--- src/rtl/cic_pkg.sv ---
// Shared CIC constants and width helpers.
// Widths are compile-time functions of the input width and rate-change factor.
package cic_pkg;

    localparam int CIC_ORDER = 3;

    function automatic int cic_int_width(input int width, input int m);
        return width + $clog2(m ** 3);
    endfunction

    function automatic int cic_interp_out_width(input int width, input int m);
        return width + $clog2(m ** 2);
    endfunction

endpackage

--- src/rtl/cic_comb_stage.sv ---
// One registered CIC differentiator (differential delay 1): out <= in - in_prev.
// Updates only when en is high; otherwise holds. Arithmetic wraps modulo 2**W.
module cic_comb_stage #(
    parameter int W = 22
) (
    input  logic         clk,
    input  logic         reset,
    input  logic         en,
    input  logic [W-1:0] in,
    output logic [W-1:0] out
);

    logic [W-1:0] dly;

    always_ff @(posedge clk) begin
        if (reset) begin
            out <= '0;
            dly <= '0;
        end else if (en) begin
            out <= in - dly;
            dly <= in;
        end
    end

endmodule

--- src/rtl/cic_3_interpolator.sv ---
// Order-3 interpolating CIC: combs at the input rate, zero-stuff, integrators at the strobe rate.
// Input accepted only on phase-0 strobes with no buffering; a missing sample is taken as 0 and flagged.
module cic_3_interpolator
    import cic_pkg::*;
#(
    parameter int M     = 4,
    parameter int width = 16
) (
    input  logic                                     clk,
    input  logic                                     reset,
    input  logic                                     out_stb,
    input  logic [width-1:0]                         in_data,
    input  logic                                     in_valid,
    output logic                                     in_ready,
    output logic [cic_interp_out_width(width, M)-1:0] out,
    output logic                                     out_valid,
    output logic                                     underrun
);

    localparam int W  = cic_int_width(width, M);
    localparam int OW = cic_interp_out_width(width, M);
    localparam int PW = $clog2(M);

    logic [PW-1:0]                  phase;
    logic                           phase0;
    logic                           load;
    logic [W-1:0]                   x;
    logic [CIC_ORDER:0][W-1:0]      comb_q;
    logic                           first_q;
    logic [W-1:0]                   u;
    logic [W-1:0]                   i0;
    logic [W-1:0]                   i1;
    logic [OW-1:0]                  i2;

    assign phase0   = (phase == '0);
    assign load     = out_stb && phase0 && !reset;
    assign in_ready = load;

    // A phase-0 strobe without a valid sample feeds a zero into the combs.
    assign x = in_valid ? {{(W - width){in_data[width-1]}}, in_data} : '0;

    assign comb_q[0] = x;

    for (genvar g = 0; g < CIC_ORDER; g++) begin : g_comb
        cic_comb_stage #(
            .W(W)
        ) u_comb (
            .clk  (clk),
            .reset(reset),
            .en   (load),
            .in   (comb_q[g]),
            .out  (comb_q[g+1])
        );
    end

    // Zero-stuffing: the comb output enters the integrators on the strobe after phase 0 only.
    assign u = first_q ? comb_q[CIC_ORDER] : '0;

    // The last integrator keeps only the output bits; the wrap makes the upper bits irrelevant.
    always_ff @(posedge clk) begin
        if (reset) begin
            phase     <= '0;
            first_q   <= 1'b0;
            i0        <= '0;
            i1        <= '0;
            i2        <= '0;
            out_valid <= 1'b0;
            underrun  <= 1'b0;
        end else begin
            out_valid <= out_stb;
            if (out_stb) begin
                if (phase == PW'(M - 1)) begin
                    phase <= '0;
                end else begin
                    phase <= phase + PW'(1);
                end
                first_q <= phase0;
                i0      <= i0 + u;
                i1      <= i1 + i0;
                i2      <= i2 + i1[OW-1:0];
                if (phase0 && !in_valid) begin
                    underrun <= 1'b1;
                end
            end
        end
    end

    assign out = i2;

endmodule

--- config.mk ---
export PLATFORM = asap7
export DESIGN_NAME = cic_3_interpolator
export DESIGN_NICKNAME = d
export VERILOG_FILES = /design/src/rtl/cic_pkg.sv /design/src/rtl/cic_comb_stage.sv /design/src/rtl/cic_3_interpolator.sv
export SDC_FILE = /design/constraint.sdc
export NUM_CORES = 1
export LEC_CHECK = 0
export BUFFER_PORTS_ARGS = -buffer_cell BUFx2_ASAP7_75t_R
export CAP_MARGIN = 20
export CORE_MARGIN = 0.75
export CORE_UTILIZATION = 69
export CORNER = WC
export DETAILED_ROUTE_END_ITERATION = 7
export HOLD_SLACK_MARGIN = 15.0
export MAX_ROUTING_LAYER = M5
export PLACE_DENSITY = 0.9
export SETUP_SLACK_MARGIN = 20.0
export SLEW_MARGIN = 0
export SYNTH_ARGS = -nofsm -noshare
export SYNTH_HDL_FRONTEND = slang
export SYNTH_SLANG_ARGS = --single-unit
--- constraint.sdc ---
# times in ps, capacitances in fF
create_clock -name clk -period 2310 [get_ports clk]
set_input_delay 115.5 -clock clk [delete_from_list [all_inputs] [get_ports clk]]
set_output_delay 115.5 -clock clk [all_outputs]
set_load 1 [all_outputs]
==> results of run 1 <==
## cells in the mapped netlist, types with 10 or more instances
| library cell | n |
|---|---|
| BUFx2 | 201 |
| DFFHQNx1 | 175 |
| NAND2x1 | 141 |
| INVx1 | 140 |
| OA211x2 | 122 |
| XNOR2x2 | 117 |
| AND2x2 | 107 |
| AO21x1 | 89 |
| OA21x2 | 78 |
| MAJx2 | 69 |
| AND3x1 | 67 |
| OR2x2 | 67 |
| OR3x1 | 63 |
| XOR2x2 | 53 |
| NOR2x1 | 45 |
| AOI21x1 | 38 |
| OAI21x1 | 28 |
| AND4x1 | 21 |
| OR4x1 | 21 |
| AO221x1 | 20 |
| AO22x1 | 18 |
| AOI211x1 | 13 |
| OAI22x1 | 10 |
## registers in the layout, indices dropped and copies added (netlist names), 2 cells and up
name               flops
g_comb.u_comb.out     57
out                   20
i1                    20
i0                    20
phase                  2
g_comb.u_comb.dly     53
## metrics by stage
step / setup slack (ps) / std cells / utilization, %
floorplan: 1426 / 1800 / -
global placement: 1522 / 1763 / 67.0
detailed placement: 1512 / 1763 / 67.0
CTS: 1509 / 1794 / 69.1
global route: 1476 / 1794 / 69.1
finish: 1501 / 1794 / 69.1
## logic make-up after synthesis
kind of cell | synth area share, %
adder cells (fa/ha/maj) | 5.02
XOR/XNOR | 13.1
flip-flops | 23.5
AO/OA/AOI/OAI | 24.8
AND/OR/NAND/NOR | 23.2
buffers and inverters | 10.4
## critical path, cell delays in order, from the launching register on
cell and delay [ps]:
DFFHQNx2 165, OR3x1 52, INVx1 21, FAx1 94, AO221x1 86, OA31x2 48, OA211x2 41, OR3x1 37
AND5x1 73, OA31x2 52, XNOR2x1 36, AND3x1 43, OA21x2 33
## routing by layer
layer  global-route usage (%)  wire length, µm  vias to the layer above
M1                          -                -                     5778
M2                       25.3             1300                     7931
M3                       26.5             1930                      557
M4                       2.17              220                       51
M5                       2.05               53                        0
M6                          -                0                        0
M7                          -                0                        -
## how the worst max path moves through the flow
stage,startpoint,end,depth (start not counted)
after floorplan,first_q$_SDFFE_PP0P_,i0[18]$_SDFFE_PP0P_,15
after global placement,first_q$_SDFFE_PP0P_,i0[18]$_SDFFE_PP0P_,12
after detailed placement,first_q$_SDFFE_PP0P_,i0[18]$_SDFFE_PP0P_,12
after CTS,first_q$_SDFFE_PP0P_,i0[18]$_SDFFE_PP0P_,12
after global routing,first_q$_SDFFE_PP0P_,i0[18]$_SDFFE_PP0P_,12
final,first_q$_SDFFE_PP0P_,i0[18]$_SDFFE_PP0P_,12
## power groups by stage
stage / Sequential, W / Clock (W) / Combinational, W
5_1_grt: 0.0000981 / 0.0000662 / 0.0000985
6_report: 0.0000973 / 0.0000636 / 0.0000942
3_3_place_gp: 0.0000993 / 0 / 0.0000923
3_5_place_dp: 0.0000996 / 0 / 0.0000937
4_1_cts: 0.0000972 / 0.0000640 / 0.0000941
2_1_floorplan: 0.0000937 / 0 / 0.0000977
## layout make-up
cell class | instances | area, µm²
Fill cell | 1480 | 96.1
Inverter | 141 | 6.25
Timing Repair Buffer | 49 | 3.83
Multi-Input combinational cell | 1268 | 143
Clock inverter | 9 | 1.82
Tap cell | 130 | 3.79
Clock buffer | 22 | 4.55
Sequential cell | 175 | 51.0
==> metrics.md, run 1 <==
| Metric | Value |
|---|---|
| Post-CTS Hold Fix Bufs | `0` |
| Reg2Reg Setup Slack | `between 1500 and 2000 ps` |
| DP HPWL | `between 2 and 2.5 mm` |
| WHS Path Cells | `3` |
| Core area | `~310 µm²` |
| Reg2reg path depth | `12` |
| Sequential-to-total area share from yosys stat | `23.5%` |
| IO Pins | `between 40 and 50` |
| Setup-failing EPs final | `0` |
| Worst R2R End | `i0[18]$_SDFFE_PP0P_` |
| Final Hold Viols | `0` |
| Largest cells by area after synthesis | `DFFHQNx1 (24%), XNOR2x2 (8.6%), BUFx2 (6.8%), OA211x2 (6.6%), NAND2x1 (5.7%)` |
| CP Capture Type | `register` |
| Net Sw Frac | `between 30% and 40%` |
| Worst-Margin Slew | `roughly 300 ps` |
| Largest net degree at the start of global routing | `106` |
| Net count after synthesis | `1829` |
| Initial DRC count | `between 300 and 400` |
| # rows | `65` |
| Synth Instances | `1800` |
| Startpoint types | `register` |
| Power density cells | `between 1000 and 1500 nW/µm²` |
| Max_cap viols | `0` |
| Yosys Warn Count | `1` |
| Port Buffers | `42` |
| Post-synth top flop | `DFFHQNx1` |
| Die Wd | `19.2 µm` |
| Most common cell after layout, fill and taps aside | `DFFHQNx1` |
| Area after DPL | `approximately 210 µm²` |
| RSZ-0062 raised after global routing | `no` |
| Worst EP required | `approximately 2400 ps` |
| FFs w/ async S/R, synth | `0%` |
| Pint | `about 0.00017 W` |
| Antenna Cells | `0` |
| Worst Hold Class | `in -> reg` |
| Crit Path Category | `reg -> reg` |
| Clock sink count | `between 150 and 200` |
| Leak | `2730 nW` |
| #FFs+latches synth | `175` |
| Synth unique cells | `between 40 and 50` |
| Final instance area | `around 210 µm²` |
| Commonest cells after routing, fill and taps aside | `DFFHQNx1 (174), NAND2x1 (141), INVx1 (138)` |
| Hold Startpoint | `in_data[9]` |
| Setup Buffers After CTS | `0` |
| First-pass GRT wire length | `around 6 mm` |
| CTS HTree Levels | `4` |
| Switching power | `about 0.000080 W` |
| Worst-path clk slew | `between 20 and 30 ps` |
| Root Driver | `BUFx4` |
| Crit path DAT | `916 ps` |
| CP max FO | `29` |
| Status | `finished clean` |
| Synth Cell Area | `217 µm²` |
| Via density | `approximately 8` |
| Setup TNS | `0 ps` |
| Combinational fraction of design power | `36.9%` |
| CTS buffer count | `17` |
| Final GP Congestion | `0.621` |
| Final antenna-violating net count | `0` |
| Area leader, netlist | `DFFHQNx1` |
| Die ar. | `approximately 370 µm²` |
| Starting Density | `a little over two thirds` |
| Die H | `19.2 µm` |
| Ratio of cells with drive above 1 in the final layout | `a little over two fifths` |
| Final period util | `35.0%` |
| VDD IR max | `0.539 mV` |
| Hold endpoint | `g_comb[0].u_comb.dly[9]$_SDFFE_PP0P_` |
| Nets | `about 1700` |
| Avg Inst Size Synth | `0.121 µm²` |
| Pwr Total | `approximately 0.00026 W` |
| Iteration count of the initial detailed-routing pass | `4` |
| Worst r2r src | `first_q$_SDFFE_PP0P_` |
| Tmin final | `between 800 and 900 ps` |
| Sequential power share | `about two fifths` |
| Slew margin rel. | `about 5.5%` |
| Final Max Tran Viols | `0` |
| Number of gates resized after CTS | `0` |
| Vias | `about 14000` |
| Top-area cell type share of the netlist area | `approximately a quarter` |
| CTS tree | `done` |
| Per-cell routed wire length | `1.95 µm` |
| DRC | `0` |
| Max Freq | `around 1200 MHz` |
| Worst skew pair latency | `approximately 130 ps` |
| Final Skew | `8.53 ps` |
| GR Util All Layers | `between 10% and 20%` |
| Clock network power share | `between 20% and 30%` |
| WL final | `about 3.5 mm` |
| Vias in the first global route | `13400` |
| P&R area growth vs syn | `-1.02%` |
| Clock tree buffer depth | `2` |
| Final Hold Slack | `about 70 ps` |
| Gr ovfl total | `0` |
No activity file was read; power rests on OpenSTA's default activity.
==> run 2: changes to the inputs <==
--- a/config.mk
+++ b/config.mk
@@ -8,12 +8,12 @@
 export BUFFER_PORTS_ARGS = -buffer_cell BUFx2_ASAP7_75t_R
 export CAP_MARGIN = 20
 export CORE_MARGIN = 0.75
-export CORE_UTILIZATION = 69
+export CORE_UTILIZATION = 64
 export CORNER = WC
 export DETAILED_ROUTE_END_ITERATION = 7
 export HOLD_SLACK_MARGIN = 15.0
 export MAX_ROUTING_LAYER = M5
-export PLACE_DENSITY = 0.9
+export PLACE_DENSITY = 0.85
 export SETUP_SLACK_MARGIN = 20.0
 export SLEW_MARGIN = 0
 export SYNTH_ARGS = -nofsm -noshare
==> constraint.sdc (replaced) <==
# times in ps, capacitances in fF
create_clock -name clk -period 842 [get_ports clk]
set_input_delay 42.1 -clock clk [delete_from_list [all_inputs] [get_ports clk]]
set_output_delay 42.1 -clock clk [all_outputs]
set_load 1 [all_outputs]
==> metrics.md, run 2 (synthesis gave the netlist of run 1 again) <==
| Metric | Value |
|---|---|
| Worst r2r src | `i1[1]$_SDFFE_PP0P_ (was first_q$_SDFFE_PP0P_)` |
| Hold endpoint | `g_comb[0].u_comb.dly[9]$_SDFFE_PP0P_ (unchanged)` |
| Hold Startpoint | `in_data[9] (unchanged)` |
| Most common cell after layout, fill and taps aside | `DFFHQNx1 (unchanged)` |
| Die Wd | `19.9 µm (was 19.2 µm)` |
| Multi-input gate area in the final layout | `143 µm² (unchanged)` |
| IO Pins | `43 (unchanged)` |
| CTS tree | `done (unchanged)` |
| Reg2reg path depth | `13 (was 12)` |
| Storage cell area | `51.0 µm² (unchanged)` |
| Power density cells | `3200 nW/µm² (was 1190 nW/µm²)` |
| Die ar. | `397 µm² (was 370 µm²)` |
| Worst R2R End | `i1[17]$_SDFFE_PP0P_ (was i0[18]$_SDFFE_PP0P_)` |
| Final Skew | `8.86 ps (was 8.53 ps)` |
| Crit Path Category | `reg -> reg (unchanged)` |
| Via density | `7.84 (was 7.98)` |
| Clock network power share | `24.9% (about the same)` |
| Largest net degree at the start of global routing | `116 (was 106)` |
| Leak | `2750 nW (was 2730 nW)` |
| Cells along the critical path | `INVx1, FAx1, INVx1, FAx1, OAI21x1, AO221x1, AO221x1, OA211x2, OA21x2, OR3x1, NAND2x1, AND5x1, OR4x1 (was OR3x1, INVx1, FAx1, AO221x1, OA31x2, OA211x2, OR3x1, AND5x1, OA31x2, XNOR2x1, AND3x1, OA21x2)` |
| WHS Path Cells | `4 (was 3)` |
| Net Sw Frac | `31.6% (was 31.5%)` |
| CP max FO | `4 (was 29)` |
| # rows | `67 (was 65)` |
| Final Hold Viols | `0 (unchanged)` |
| Biggest regs | `g_comb.u_comb.out: 57 flops, g_comb.u_comb.dly: 53 flops (unchanged)` |
| P&R area growth vs syn | `0.0336% (was -1.02%)` |
| Filler cells | `1584 (was 1480)` |
| Worst EP required | `948 ps (was 2417 ps)` |
| Per-cell routed wire length | `1.86 µm (was 1.95 µm)` |
| Commonest cells after routing, fill and taps aside | `DFFHQNx1 (174), NAND2x1 (141), INVx1 (138) (unchanged)` |
| Max Freq | `1350 MHz (was 1240 MHz)` |
| Starting Density | `65.3% (was 69.8%)` |
| RSZ-0062 raised after global routing | `no (unchanged)` |
| VDD IR max | `1.40 mV (was 0.539 mV)` |
| Worst-Margin Slew | `294 ps (was 302 ps)` |
| Core Util, Final | `65.4% (was 69.1%)` |
| Clock sink count | `175 (unchanged)` |
| Delay of the slowest critical-path stage | `93 ps (was 165 ps)` |
| DP HPWL | `2.44 mm (was 2.46 mm)` |
| Initial DRC count | `505 (was 362)` |
| Worst Hold Class | `in -> reg (unchanged)` |
| Root Driver | `BUFx4 (unchanged)` |
| Switching power | `0.000220 W (was 0.0000803 W)` |
| DRC | `0 (unchanged)` |
| Clock tree buffer depth | `2 (unchanged)` |
| Die H | `19.9 µm (was 19.2 µm)` |
| Sequential power share | `38.1% (about the same)` |
| WL final | `3.41 mm (was 3.50 mm)` |
| Setup Buffers After CTS | `0 (unchanged)` |
| Status | `finished clean (unchanged)` |
| Antenna Cells | `0 (unchanged)` |
| Gr ovfl total | `0 (unchanged)` |
| Core area | `332 µm² (was 311 µm²)` |
| CTS HTree Levels | `4 (unchanged)` |
| Port Buffers | `42 (unchanged)` |
| CP Capture Type | `register (unchanged)` |
| Vias in the first global route | `13200 (was 13400)` |
| Final period util | `88.2% (was 35.0%)` |
| Final antenna-violating net count | `0 (unchanged)` |
| Setup TNS | `0 ps (unchanged)` |
| Max_cap viols | `0 (unchanged)` |
| Final Max Tran Viols | `0 (unchanged)` |
| Reg2Reg Setup Slack | `100 ps (was 1501 ps)` |
| Tmin final | `742 ps (was 809 ps)` |
| Vias | `14300 (about the same)` |
| Iteration count of the initial detailed-routing pass | `4 (unchanged)` |
| Crit path DAT | `849 ps (was 916 ps)` |
| GR Util All Layers | `13.7% (was 15.2%)` |
| Worst path depth | `13 (was 12)` |
| Final GP Congestion | `0.637 (was 0.621)` |
| Worst-path clk slew | `28 ps (was 26 ps)` |
| Worst skew pair latency | `130 ps (was 131 ps)` |
| CTS buffer count | `17 (unchanged)` |
| Buf/Inv on CP | `2 (was 1)` |
| Number of gates resized after CTS | `0 (unchanged)` |
| Ratio of cells with drive above 1 in the final layout | `44.6% (was 43.6%)` |
| Pint | `0.000472 W (was 0.000172 W)` |
| Startpoint types | `register (unchanged)` |
| Slew margin rel. | `8.07% (was 5.53%)` |
| First-pass GRT wire length | `5.68 mm (was 5.88 mm)` |
| Setup-failing EPs final | `0 (unchanged)` |
| Combinational fraction of design power | `36.9% (about the same)` |
| Max FFs per register | `57 (unchanged)` |
| Nets | `1712 (was 1681)` |
| Critical path's top delay family | `compound AO/OA/AOI/OAI gates (unchanged)` |
| Largest register by flop count | `g_comb.u_comb.out (unchanged)` |
| CP max-delay cell | `DFFHQNx1 (was DFFHQNx2)` |
==> run 2: cell types whose count changed in the layout (fill, tap and decap cells not counted), sizes merged <==
cell	before	now
BUF	71	102
INV	146	147
==> run 2: area by class of cell <==
class / count / share of cell area, %
timing repair buffer: 80 / 2.77
sequential: 175 / 23.5
clock buffer: 22 / 2.08
multi-input combinational: 1268 / 66.1
tap: 134 / 1.80
clock inverter: 10 / 0.860
inverter: 141 / 2.88
==> run 2: worst max path at each step <==
| stage | startpoint | slack, ps | to |
|---|---|---|---|
| detailed placement | i1[1]$_SDFFE_PP0P_ | 104 | i1[17]$_SDFFE_PP0P_ |
| global route | i1[1]$_SDFFE_PP0P_ | 71 | i1[17]$_SDFFE_PP0P_ |
| floorplan | first_q$_SDFFE_PP0P_ | 26 | i0[18]$_SDFFE_PP0P_ |
| finish | i1[1]$_SDFFE_PP0P_ | 100 | i1[17]$_SDFFE_PP0P_ |
| CTS | i1[1]$_SDFFE_PP0P_ | 100 | i1[17]$_SDFFE_PP0P_ |
| global placement | i1[1]$_SDFFE_PP0P_ | 116 | i1[17]$_SDFFE_PP0P_ |
==> run 2: what timing repair did <==
action	in CTS	in global routing
setup endpoints to repair	0	0
endpoints found under the hold margin	32	3
hold buffers	22	3
==> run 2: layer usage <==
metal | global-route usage, % | wire, µm
M3 | 24.0 | 1860
M2 | 23.1 | 1290
M6 | - | 0
M7 | - | 0
M4 | 2.05 | 215
M5 | 1.63 | 40
==> run 2: worst register-to-register path: stages, from the launching register on <==
cell and delay, ps:
DFFHQNx1 93, INVx1 45, FAx1 60, INVx1 32
FAx1 56, OAI21x1 37, AO221x1 64, AO221x1 52
OA211x2 58, OA21x2 43, OR3x1 61, NAND2x1 29
AND5x1 64, OR4x1 26
==> run 2: through the flow <==
stage / instances / setup WS (ps) / instance area [µm²] / total power (W) / hold slack [ps]
after floorplan: 1800 / 25.7 / 217 / 0.000521 / 79.8
after global placement: 1773 / 116 / 209 / 0.000522 / 91.6
after detailed placement: 1773 / 104 / 209 / 0.000526 / 91.7
after CTS: 1827 / 100 / 217 / 0.000696 / 18.1
after global routing: 1830 / 71.2 / 217 / 0.000717 / 15.7
final: 1830 / 99.6 / 217 / 0.000695 / 23.5
==> run 2: power by group through the flow <==
stage	logic (W)	clock network, W	registers [W]
global placement	0.000251	0	0.000271
finish	0.000257	0.000173	0.000265
floorplan	0.000264	0	0.000256
detailed placement	0.000254	0	0.000272
CTS	0.000256	0.000175	0.000265
global route	0.000269	0.000181	0.000268
==> run 3: changes to the inputs <==
--- a/config.mk
+++ b/config.mk
@@ -5,16 +5,18 @@
 export SDC_FILE = /design/constraint.sdc
 export NUM_CORES = 1
 export LEC_CHECK = 0
+export ABC_AREA = 1
 export BUFFER_PORTS_ARGS = -buffer_cell BUFx2_ASAP7_75t_R
 export CAP_MARGIN = 20
 export CORE_MARGIN = 0.75
-export CORE_UTILIZATION = 64
+export CORE_UTILIZATION = 63
 export CORNER = WC
 export DETAILED_ROUTE_END_ITERATION = 7
 export HOLD_SLACK_MARGIN = 15.0
 export MAX_ROUTING_LAYER = M5
-export PLACE_DENSITY = 0.85
+export PLACE_DENSITY = 0.84
 export SETUP_SLACK_MARGIN = 20.0
+export SKIP_LAST_GASP = 1
 export SLEW_MARGIN = 0
 export SYNTH_ARGS = -nofsm -noshare
 export SYNTH_HDL_FRONTEND = slang
==> metrics.md, run 3 <==
| Metric | Value |
|---|---|
| Die H | `19.2 µm (was 19.9 µm)` |
| Area leader, netlist | `DFFHQNx1 (unchanged)` |
| # rows | `65 (was 67)` |
| Synth Cell Area | `198 µm² (was 217 µm²)` |
| Area after DPL | `200 µm² (was 209 µm²)` |
| GR Util All Layers | `15.3% (was 13.7%)` |
| Startpoint types | `register (unchanged)` |
| Number of gates resized after CTS | `0 (unchanged)` |
| Tmin final | `643 ps (was 742 ps)` |
| Slew margin rel. | `19.7% (was 8.07%)` |
| Crit Path Category | `reg -> out (was reg -> reg)` |
| Final Skew | `8.40 ps (was 8.86 ps)` |
| Net count after synthesis | `1749 (was 1829)` |
| Synth unique cells | `39 (was 44)` |
| RSZ-0062 raised after global routing | `no (unchanged)` |
| Vias | `13300 (was 14300)` |
| CTS HTree Levels | `4 (unchanged)` |
| Vias in the first global route | `13000 (was 13200)` |
| FFs w/ async S/R, synth | `0% (unchanged)` |
| Core area | `311 µm² (was 332 µm²)` |
| Final Hold Viols | `0 (unchanged)` |
| Post-route insts no fill | `1905 (was 1830)` |
| CP max FO | `67 (was 4)` |
| Most common cell after layout, fill and taps aside | `INVx1 (was DFFHQNx1)` |
| Worst EP required | `800 ps (was 948 ps)` |
| Root Driver | `BUFx4 (unchanged)` |
| Port Buffers | `42 (unchanged)` |
| Status | `finished clean (unchanged)` |
| WL final | `3.44 mm (was 3.41 mm)` |
| DRC | `0 (unchanged)` |
| Ratio of cells with drive above 1 in the final layout | `27.3% (was 44.6%)` |
| Worst R2R End | `i0[16]$_SDFFE_PP0P_ (was i1[17]$_SDFFE_PP0P_)` |
| Clock sink count | `175 (unchanged)` |
| Initial DRC count | `199 (was 505)` |
| Commonest cells after routing, fill and taps aside | `INVx1 (295), DFFHQNx1 (174), AOI21x1 (152) (was DFFHQNx1 (174), NAND2x1 (141), INVx1 (138))` |
| P&R area growth vs syn | `5.86% (was 0.0336%)` |
| Worst skew pair latency | `130 ps (about the same)` |
| Worst r2r src | `first_q$_SDFFE_PP0P_ (was i1[1]$_SDFFE_PP0P_)` |
| CTS buffer count | `17 (unchanged)` |
| Gr ovfl total | `0 (unchanged)` |
| Max FFs per register | `57 (unchanged)` |
| #FFs+latches synth | `175 (unchanged)` |
| Antenna Cells | `0 (unchanged)` |
| DP HPWL | `2.65 mm (was 2.44 mm)` |
| Largest register by flop count | `g_comb.u_comb.out (unchanged)` |
| Worst-Margin Slew | `257 ps (was 294 ps)` |
| Reg2reg path depth | `13 (unchanged)` |
| Setup-failing EPs final | `0 (unchanged)` |
| WHS Path Cells | `4 (unchanged)` |
| Post-synth top cells | `INVx1 (299), DFFHQNx1 (175), AOI21x1 (152) (was BUFx2 (201), DFFHQNx1 (175), NAND2x1 (141))` |
| Final Hold Slack | `26.2 ps (was 23.5 ps)` |
| Power density cells | `3440 nW/µm² (was 3200 nW/µm²)` |
| VDD IR max | `1.42 mV (was 1.40 mV)` |
| Via density | `6.97 (was 7.84)` |
| Leak | `2490 nW (was 2750 nW)` |
| Crit path DAT | `601 ps (was 849 ps)` |
| Worst Hold Class | `in -> reg (unchanged)` |
| Largest cells by area after synthesis | `DFFHQNx1 (26%), AOI21x1 (8.9%), XOR2x2 (7.0%), INVx1 (6.6%), NAND2x1 (6.4%) (was DFFHQNx1 (24%), XNOR2x2 (8.6%), BUFx2 (6.8%), OA211x2 (6.6%), NAND2x1 (5.7%))` |
| First-pass GRT wire length | `5.69 mm (was 5.68 mm)` |
| Sequential-to-total area share from yosys stat | `25.8% (was 23.5%)` |
| Final antenna-violating net count | `0 (unchanged)` |
| Iteration count of the initial detailed-routing pass | `4 (unchanged)` |
| Synth Instances | `1720 (was 1800)` |
| Max_cap viols | `0 (unchanged)` |
| Reg2Reg Setup Slack | `233 ps (was 100 ps)` |
| Core Util, Final | `67.5% (was 65.4%)` |
| Cell with the most instances after synthesis | `INVx1 (was BUFx2)` |
| Setup Buffers After CTS | `0 (unchanged)` |
| IO Pins | `43 (unchanged)` |
| Hold Startpoint | `reset (was in_data[9])` |
| Worst-path clk slew | `26 ps (was 28 ps)` |
| Per-cell routed wire length | `1.81 µm (was 1.86 µm)` |
| Top-area cell type share of the netlist area | `25.8% (was 23.5%)` |
| Final period util | `76.4% (was 88.2%)` |
| Nets | `1792 (was 1712)` |
| Final GP Congestion | `0.627 (was 0.637)` |
| CTS tree | `done (unchanged)` |
| Post-synth top flop | `DFFHQNx1 (unchanged)` |
| CP Capture Type | `output pin (was register)` |
| DP Cell Count | `1825 (was 1773)` |
| Avg Inst Size Synth | `0.115 µm² (was 0.121 µm²)` |
| Setup TNS | `0 ps (unchanged)` |
| Clock tree buffer depth | `2 (unchanged)` |
| Hold endpoint | `first_q$_SDFFE_PP0P_ (was g_comb[0].u_comb.dly[9]$_SDFFE_PP0P_)` |
| Starting Density | `63.7% (was 65.3%)` |
| Final instance area | `210 µm² (was 217 µm²)` |
| Biggest regs | `g_comb.u_comb.out: 57 flops, g_comb.u_comb.dly: 53 flops (unchanged)` |
| Max Freq | `1550 MHz (was 1350 MHz)` |
| Largest net degree at the start of global routing | `68 (was 116)` |
| Yosys Warn Count | `1 (unchanged)` |
| Die Wd | `19.2 µm (was 19.9 µm)` |
| Final Max Tran Viols | `0 (unchanged)` |
| Die ar. | `370 µm² (was 397 µm²)` |
-- run 3: kinds of logic after synthesis --
| group | after synthesis | share of synthesized area, % |
|---|---|---|
| compound gates | 530 | 29.6 |
| fa+ha+maj | 28 | 2.19 |
| simple gates | 473 | 21.8 |
| buf+inv | 381 | 9.90 |
| xor+xnor | 133 | 10.8 |
| flops | 175 | 25.8 |
-- run 3: worst max-delay path by stage --
stage	start	slack [ps]	end
floorplan	i1[1]$_SDFFE_PP0P_	310	i1[13]$_SDFFE_PP0P_
global placement	first_q$_SDFFE_PP0P_	242	i0[16]$_SDFFE_PP0P_
detailed placement	first_q$_SDFFE_PP0P_	237	i0[18]$_SDFFE_PP0P_
CTS	phase[0]$_SDFFE_PP0P_	215	in_ready
global route	phase[0]$_SDFFE_PP0P_	180	in_ready
finish	phase[0]$_SDFFE_PP0P_	199	in_ready
-- run 3: per-layer routing --
metal	routed length, µm	vias to the layer above	global-route usage [%]
M1	-	5570	-
M2	1170	7204	22.8
M3	1970	461	28.4
M4	226	52	2.56
M5	65	0	2.24
M6	0	0	-
M7	0	-	-
-- run 3: area by class of cell --
cell class / count / area, µm²
clock buffers: 25 / 5.26
well taps: 130 / 3.79
multi-input cells: 1164 / 128
repair buffers: 101 / 7.44
flip-flops and latches: 175 / 51.0
fillers: 1545 / 101
inverters: 304 / 13.5
clock inverters: 6 / 1.27
-- run 3: power breakdown --
| part | leakage, nW | total [W] | internal (W) | switching (W) |
|---|---|---|---|---|
| clock network | 120 | 0.000183 | 0.000106 | 0.0000767 |
| logic | 1900 | 0.000292 | 0.000137 | 0.000153 |
| registers | 472 | 0.000246 | 0.000223 | 0.0000223 |
-- run 3: what timing repair did --
action | in CTS | in global routing
setup endpoints to repair | 0 | 0
endpoints found under the hold margin | 23 | 0
hold buffers | 49 | 0
-- run 3: worst max-delay path: stages, from the launching register on --
cell and delay [ps]:
DFFHQNx1 99, AND3x1 75, AND2x2 72, BUFx3 119, BUFx2 71
-- run 3: metrics by stage --
| stage | total power (W) | setup WS (ps) |
|---|---|---|
| 2_1_floorplan | 0.000513 | 310 |
| 3_3_place_gp | 0.000536 | 242 |
| 3_5_place_dp | 0.000541 | 237 |
| 4_1_cts | 0.000722 | 215 |
| 5_1_grt | 0.000743 | 180 |
| 6_report | 0.000721 | 199 |
